### src/rtl/pipe_skid_buf.sv
// Chained ready/valid pipeline buffer: DEPTH stages, each with a main register and an optional skid
// register, plus global stall and flush. Stage DEPTH-1 is the head that drives the outputs.
module pipe_skid_buf #(
    parameter int DATA_W = 32,
    parameter int DEPTH  = 1,
    parameter int SKID   = 1,
    parameter int CNT_W  = $clog2(2*DEPTH+1)
) (
    input  logic              clk_i,
    input  logic              rst_i,
    input  logic              stall_i,
    input  logic              flush_i,
    input  logic              valid_i,
    input  logic [DATA_W-1:0] data_i,
    output logic              ready_o,
    output logic              valid_o,
    output logic [DATA_W-1:0] data_o,
    input  logic              ready_i,
    output logic [CNT_W-1:0]  count_o
);

    logic [DEPTH-1:0]  m_valid;
    logic [DEPTH-1:0]  s_valid;
    logic [DATA_W-1:0] m_data [DEPTH];
    logic [DATA_W-1:0] s_data [DEPTH];

    // stage_ready[DEPTH] is the downstream consumer; chain_* is what each stage sees from upstream
    logic [DEPTH:0]    stage_ready;
    logic [DEPTH-1:0]  chain_valid;
    logic [DATA_W-1:0] chain_data [DEPTH];
    logic [DEPTH-1:0]  in_xfer;
    logic [DEPTH-1:0]  out_xfer;

    always_comb begin
        stage_ready        = '0;
        stage_ready[DEPTH] = ready_i;
        // With a skid register, ready depends only on local state, cutting the ready path per stage
        for (int i = DEPTH - 1; i >= 0; i--) begin
            if (SKID != 0) begin
                stage_ready[i] = ~s_valid[i];
            end else begin
                stage_ready[i] = ~m_valid[i] | stage_ready[i+1];
            end
        end
    end

    always_comb begin
        chain_valid    = '0;
        chain_valid[0] = valid_i;
        for (int i = 0; i < DEPTH; i++) begin
            chain_data[i] = data_i;
        end
        for (int i = 1; i < DEPTH; i++) begin
            chain_valid[i] = m_valid[i-1];
            chain_data[i]  = m_data[i-1];
        end
    end

    always_comb begin
        in_xfer  = '0;
        out_xfer = '0;
        for (int i = 0; i < DEPTH; i++) begin
            in_xfer[i]  = chain_valid[i] & stage_ready[i] & ~stall_i;
            out_xfer[i] = m_valid[i] & stage_ready[i+1] & ~stall_i;
        end
    end

    // Flush clears only the valid bits; data registers keep their stale contents
    always_ff @(posedge clk_i or negedge rst_i) begin
        if (!rst_i) begin
            m_valid <= '0;
            s_valid <= '0;
            for (int i = 0; i < DEPTH; i++) begin
                m_data[i] <= '0;
                s_data[i] <= '0;
            end
        end else if (flush_i) begin
            m_valid <= '0;
            s_valid <= '0;
        end else begin
            for (int i = 0; i < DEPTH; i++) begin
                if (out_xfer[i]) begin
                    if (s_valid[i]) begin
                        m_data[i]  <= s_data[i];
                        s_valid[i] <= 1'b0;
                    end else if (in_xfer[i]) begin
                        m_data[i] <= chain_data[i];
                    end else begin
                        m_valid[i] <= 1'b0;
                    end
                end else if (in_xfer[i]) begin
                    if (m_valid[i] && (SKID != 0)) begin
                        s_data[i]  <= chain_data[i];
                        s_valid[i] <= 1'b1;
                    end else begin
                        m_data[i]  <= chain_data[i];
                        m_valid[i] <= 1'b1;
                    end
                end
            end
        end
    end

    always_comb begin
        count_o = '0;
        for (int i = 0; i < DEPTH; i++) begin
            count_o = count_o + CNT_W'(m_valid[i]) + CNT_W'(s_valid[i]);
        end
    end

    assign ready_o = stage_ready[0];
    assign valid_o = m_valid[DEPTH-1];
    assign data_o  = m_data[DEPTH-1];

endmodule

### config.mk
export PLATFORM = ihp-sg13g2
export DESIGN_NAME = pipe_skid_buf
export DESIGN_NICKNAME = d
export VERILOG_FILES = /design/src/rtl/pipe_skid_buf.sv
export SDC_FILE = /design/constraint.sdc
export NUM_CORES = 1
export LEC_CHECK = 0
export ABC_CLOCK_PERIOD_IN_PS = 1150
export BUFFER_PORTS_ARGS = -buffer_cell sg13g2_buf_1
export CORE_UTILIZATION = 45
export CTS_CLUSTER_SIZE = 8
export DETAILED_ROUTE_END_ITERATION = 10
export PLACE_DENSITY = 0.84
export SLEW_MARGIN = 20
export SYNTH_ARGS = -nofsm -noshare
export SYNTH_HDL_FRONTEND = slang
export SYNTH_SLANG_ARGS = --single-unit
### constraint.sdc
create_clock -name clk_i -period 1.15 [get_ports clk_i]
set_clock_uncertainty 0.05 [all_clocks]
set_input_delay 0.1725 -clock clk_i [delete_from_list [all_inputs] [get_ports clk_i]]
set_output_delay 0.1725 -clock clk_i [all_outputs]
set_load 0.02 [all_outputs]
==> flow_summary_export.csv, run 1 <==
group,metric,value,unit
layout,final_cells,359,
setup_path,r2r_slack,5,ps
setup_path,reg2reg_to,"data_o[25]$_DFFE_PN0P_",
setup_path,critPathRequiredTime,1310,ps
power,cellLeakagePower,0.3398,uW
synthesis,synthDistinctLibCells,19,
clock_tree,cts_root_buffer,"buf_4",
route,route.metal3.wl,4221,um
synthesis,ys_top_cells_by_count,"mux2_1 (96), dfrbpq_1 (66), buf_16 (6), buf_4 (3)",
synthesis,yosys_warnings,1,
clock_tree,cts_max_level,4,
sta,slew_headroom,91.44,%
setup_path,critical_path.slowest_cell,"or4_1",
setup_path,crit_start,"valid_o$_DFFE_PN0P_",
floorplan,fp.coreArea,11630,um2
layout,layout.nets,385,
route,metal2_length,5356,um
setup_path,r2r_start,"valid_o$_DFFE_PN0P_",
sta,rsz0062_at_grt,"yes",
layout,register_area,3237,um2
sta,fin_crit_sh,99.52,%
clock_tree,clk_pin_slew_worst_paths,30,ps
route,dr.pass1.iters,3,
synthesis,synthTopCellsByArea,"dfrbpq_1 (59%), mux2_1 (32%), buf_16 (4.9%)",
synthesis,ys_ff_latch,66,
floorplan,dieArea,21200,um2
setup_path,max_stage_delay,220,ps
setup_path,cpMostUsedCell,"buf_8",
route,vias_per_cell,5.596,
route,first_iter_violations,94,
sta,whs,10.13,ps
setup_path,cp_cell_sequence,"buf_8 > and2_2 > a21oi_2 > or4_1 > buf_8 > buf_16 > mux2_1",
synthesis,yosysTopAreaCell,"dfrbpq_1",
synthesis,post-synth-top-count-cell,"mux2_1",
global_route,grt_pass1_vias,2206,
route,drc,0,
power,peakVddDrop,0.007281,V
setup_path,crit_buf_inv,3,
route,wl_metal4,71,um
power,p_int,5207,uW
sta,final_hold_viol_count,0,
setup_path,reg2regPathDepth,7,
route,antenna_left,0,
clock_tree,clk_latency,330,ps
layout,drive_gt1_share,13.37,%
flow_run,drv_cap,0,
layout,area_growth,33.16,%
setup_path,cp_top_family,"simple AND/OR/NAND/NOR gates",
placement,placed_area,6071,um2
outcome,violations,"fanout limit",
sta,drv_fanout,1,
global_route,gr-total-overflow,0,
power,swShare,18.34,%
sta,setup_viol,0,
power,power_density,870.0,nW/um2
sta,slew_viol_final,0,
placement,placed_cells,285,
synthesis,synthXorXnorAreaFrac,0.2637,%
clock_tree,cts_buffers,17,
synthesis,synth_area,5505,um2
layout,n_antenna_cell,0,
route,drt_wl_total,9648,um
floorplan,start_util,47.32,%
synthesis,yosys.area_share.simple,1.780,%
global_route,grt_pass1_wl,14800,um
synthesis,synth_top_area_share,58.73,%
setup_path,critPathKind,"reg -> reg",
setup_path,worst-path-stages,7,
layout,multi_input_area,1896,um2
power,p_sw,1169,uW
placement,gp_congestion,0.5149,
hold_path,hold_class,"in -> reg",
synthesis,synth-compound-area-share,0.6256,%
floorplan,io_pins,74,
floorplan,die_h,145.6,um
global_route,grt_max_degree,17,
floorplan,die_x,145.6,um
route,detail_route.wl_per_cell,26.87,um
synthesis,synth_mux_area_share,31.64,%
setup_path,cp.arrival,1300,ps
synthesis,syn_inst,190,
layout,final_area,7330,um2
global_route,antenna_found_initial,0,
route,num_vias,2009,
global_route,grtUsageTotal,6.373,%
clock_tree,tritoncts,"done",
floorplan,taps,0,
synthesis,synth-seq-area-share,58.73,%
synthesis,avgSynthCellArea,28.97,um2
synthesis,ys.flop_type,"dfrbpq_1",
synthesis,synth_comb_area_leader,"multiplexers",
setup_path,start_kind,"flip-flop",
outcome,outcome,"complete, but fails checks",
placement,hpwl,7074,um
sta,fmaxAchievable,873.7,MHz
power,p_comb_share,12.8,%
sta,finalCriticalPeriod,1145,ps
setup_path,critPathMaxFanout,7,
sta,final.setup.worst_slack,5.491,ps
setup_path,crit_end,"data_o[25]$_DFFE_PN0P_",
floorplan,rows,28,
sta,tns,0,ps
placement,post-place-ws,-81.50,ps
power,seqPwrFrac,60.1,%
synthesis,synth_nets,228,
placement,io_buffers,73,
setup_path,worst_setup_path_end_kind,"flip-flop",
clock_tree,cts.path.max_buffers,2,
power,clockPowerShare,27.2,%
layout,n_fill_cell,527,
clock_tree,cts.sinks,66,
sta,worst_pin_slew,214.7,ps
-- cells by family (layout without fill, tap and decap cells) --
group | after synthesis | count (layout)
compound gates | 3 | 3
xor+xnor | 1 | 1
buf+inv | 14 | 183
flops | 66 | 66
mux | 96 | 96
simple gates | 10 | 10
-- worst min path at each step --
stage	from	to	slack (ps)	cells after the start
after detailed placement	data_o[4]$_DFFE_PN0P_	data_o[4]$_DFFE_PN0P_	260	1
after global routing	data_i[27]	s_data[27]$_DFFE_PN0P_	0.3	2
after floorplan	flush_i	s_valid$_DFFE_PN0P_	180	1
after global placement	data_o[6]$_DFFE_PN0P_	data_o[6]$_DFFE_PN0P_	260	1
after CTS	data_i[24]	s_data[24]$_DFFE_PN0P_	0.9	2
final	ready_i	s_valid$_DFFE_PN0P_	10	2
-- cells in the final DEF, fill, tap and decap left out --
| master | instances |
|---|---|
| a221oi_1 | 1 |
| nand2_1 | 2 |
| and3_2 | 1 |
| a21oi_2 | 1 |
| dfrbpq_1 | 64 |
| buf_1 | 96 |
| buf_16 | 4 |
| nor2b_1 | 1 |
| xor2_1 | 1 |
| or4_1 | 1 |
| dfrbpq_2 | 2 |
| nand4_1 | 1 |
| nor2b_2 | 1 |
| buf_8 | 27 |
| buf_2 | 7 |
| mux2_1 | 96 |
| dlygate4sd3_1 | 29 |
| nor2_1 | 2 |
| inv_1 | 16 |
| and2_2 | 1 |
| buf_4 | 4 |
| a22oi_1 | 1 |
-- worst register-to-register path: stages, from the launching register on --
cell and delay, ps:
dfrbpq_2 200, buf_8 70, and2_2 110, a21oi_2 30
or4_1 220, buf_8 120, buf_16 80, mux2_1 140
-- layer usage --
| layer | vias up | share of wire, % | track usage, % |
|---|---|---|---|
| Metal1 | 1063 | - | - |
| Metal2 | 930 | 56 | 16.11 |
| Metal3 | 16 | 44 | 10.10 |
| Metal4 | 0 | 0.74 | 0 |
| Metal5 | - | 0 | 0 |
-- sequential cells by signal (all words and copies together), names as in the netlist --
name and cells:
s_valid 1, s_data 32, data_o 32, valid_o 1
-- area by class of cell --
type | instances | area share, %
sequential | 66 | 44.16
timing repair buffer | 150 | 23.44
inverter | 2 | 0.1485
clock buffer | 17 | 5.347
multi-input combinational | 110 | 25.87
clock inverter | 14 | 1.040
-- stage by stage --
step           utilization (%)  total power, uW
6_report                 63.01             6377
5_1_grt                  63.01             6639
4_1_cts                  60.53             6409
3_5_place_dp             52.18             4594
3_3_place_gp             52.18             4563
2_1_floorplan                -             4286
-- power groups by stage --
stage          combinational, uW  clock, uW  sequential [uW]
2_1_floorplan                315          0             3970
3_3_place_gp                 713          0             3850
4_1_cts                      802       1770             3840
5_1_grt                      883       1880             3870
3_5_place_dp                 733          0             3860
6_report                     814       1730             3830
-- repair_timing --
item / 4_1_cts / 5_1_grt
pin swaps: 2 / 3
endpoints found under the hold margin: 28 / 2
setup buffers: 2 / 12
setup endpoints to repair: 47 / 61
cloned: 0 / 0
gates resized for setup: 4 / 22
hold buffers: 28 / 2
No activity file was read; power rests on OpenSTA's default activity.
==> run 2, diff against run 1 <==
==> constraint.sdc (replaced) <==
create_clock -name clk_i -period 1.15 [get_ports clk_i]
set_clock_uncertainty 0.05 [all_clocks]
set_input_delay 0.0575 -clock clk_i [delete_from_list [all_inputs] [get_ports clk_i]]
set_output_delay 0.0575 -clock clk_i [all_outputs]
set_load 0.02 [all_outputs]
==> flow_summary_export.csv, run 2 (synthesized netlist as in run 1, its figures left out) <==
group,metric,value,unit
clock_tree,cts.sinks,66,
floorplan,fp.coreArea,11630,um2
clock_tree,clk_latency,330,ps
placement,gp_congestion,0.5206,
sta,final_hold_viol_count,0,
global_route,gr-total-overflow,0,
outcome,outcome,"complete, but fails checks",
clock_tree,cts_root_buffer,"buf_4",
floorplan,die_h,145.6,um
flow_run,drv_cap,0,
sta,worst_pin_slew,234.7,ps
layout,area_growth,35.30,%
global_route,use_metal3,10.45,%
sta,final.setup.worst_slack,-6.084,ps
floorplan,start_util,47.32,%
sta,finalCriticalPeriod,1156,ps
route,vias_per_cell,5.650,
hold_path,hold_class,"in -> reg",
sta,fmaxAchievable,865.0,MHz
setup_path,r2r_slack,-6,ps
clock_tree,tritoncts,"done",
power,power,6421,uW
layout,layout.nets,386,
layout,n_antenna_cell,0,
global_route,antenna_found_initial,0,
route,drt_wl_total,10170,um
global_route,grt.busiest_layer,"Metal2",
layout,layout_common_cells,"mux2_1 (96), buf_1 (92), dfrbpq_1 (64)",
power,peakVddDrop,0.007472,V
clock_tree,cts_max_level,4,
setup_path,worst_setup_path_end_kind,"flip-flop",
floorplan,dieArea,21200,um2
setup_path,r2r_start,"valid_o$_DFFE_PN0P_",
setup_path,critPathMaxFanout,8,
layout,drive_gt1_share,12.78,%
setup_path,critPathKind,"reg -> reg",
route,first_iter_violations,83,
sta,rsz0062_at_grt,"yes",
global_route,metal2_usage,17.26,%
route,antenna_left,0,
floorplan,die_x,145.6,um
floorplan,taps,0,
sta,slew_viol_final,0,
setup_path,cp.arrival,1320,ps
sta,slew_headroom,90.64,%
clock_tree,cts_buffers,17,
setup_path,start_kind,"flip-flop",
sta,fin_crit_sh,100.5,%
outcome,violations,"fanout limit, setup timing",
route,num_vias,2034,
sta,setup_viol,1,
hold_path,whs_path_depth,4,
placement,hpwl,7223,um
hold_path,hold_start,"stall_i",
placement,io_buffers,73,
setup_path,critPathRequiredTime,1310,ps
power,cellLeakagePower,0.3381,uW
route,drc,0,
global_route,grt_use_metal4,0.1954,%
global_route,grt_max_degree,17,
setup_path,reg2reg_to,"data_o[25]$_DFFE_PN0P_",
clock_tree,clk_pin_slew_worst_paths,30,ps
layout,final_core_util,64.02,%
setup_path,reg2regPathDepth,7,
floorplan,io_pins,74,
route,detail_route.wl_per_cell,28.26,um
global_route,grt_pass1_wl,15690,um
layout,final_common_cell,"mux2_1",
route,dr.pass1.iters,4,
setup_path,crit_start,"valid_o$_DFFE_PN0P_",
power,power_density,862.1,nW/um2
global_route,grtUsageTotal,6.762,%
global_route,grt_pass1_vias,2267,
floorplan,rows,28,
hold_path,hold_end,"s_valid$_DFFE_PN0P_",
sta,drv_fanout,1,
clock_tree,cts.path.max_buffers,2,
run 2: timing repair:
action	CTS	global route
pin swaps	1	3
setup buffers	3	7
endpoints found under the setup margin	32	61
endpoints found under the hold margin	64	0
hold buffers	36	0
gates resized for setup	3	21
run 2: layer usage:
metal / wire (um) / vias to the layer above
Metal1: - / 1068
Metal2: 5496 / 935
Metal3: 4459 / 31
Metal4: 218 / 0
Metal5: 0 / -
run 2: layout make-up:
class,instances,area (um2)
Fill cell,505,4186
Clock buffer,17,391.9
Multi-Input combinational cell,110,1896
Timing Repair Buffer,151,1836
Inverter,2,10.89
Clock inverter,14,76.20
Sequential cell,66,3237
run 2: worst max path at each step:
stage / to / cells past startpoint
after floorplan: data_o[0]$_DFFE_PN0P_ / 6
after global placement: s_data[26]$_DFFE_PN0P_ / 6
after detailed placement: data_o[12]$_DFFE_PN0P_ / 6
after CTS: data_o[25]$_DFFE_PN0P_ / 6
after global routing: data_o[25]$_DFFE_PN0P_ / 6
final: data_o[25]$_DFFE_PN0P_ / 7
run 2: report_power, final:
| group | switching, uW | internal [uW] | total [uW] |
|---|---|---|---|
| logic | 377 | 460 | 837 |
| clock network | 667 | 1080 | 1750 |
| registers | 150 | 3680 | 3830 |
| total | 1190 | 5230 | 6420 |
run 2: critical path, stage by stage (launching register included):
cell and delay, ps:
dfrbpq_2 200, buf_8 80, and2_1 90, a21oi_1 40
or4_1 230, buf_8 120, buf_16 80, mux2_1 150
run 2: through the flow:
| stage | setup slack, ps | cell area (um2) | cells | hold WS, ps | TNS, ps |
|---|---|---|---|---|---|
| 3_3_place_gp | 17.18 | 6051 | 283 | 177.5 | 0 |
| 2_1_floorplan | 0.4879 | 5505 | 190 | 63.25 | 0 |
| 4_1_cts | -13.84 | 7178 | 353 | 31.50 | -25.96 |
| 3_5_place_dp | -44.63 | 6051 | 283 | 192.6 | -497.7 |
| 6_report | -6.084 | 7448 | 360 | 76.80 | -6.084 |
| 5_1_grt | -31.59 | 7448 | 360 | 58.24 | -254.8 |
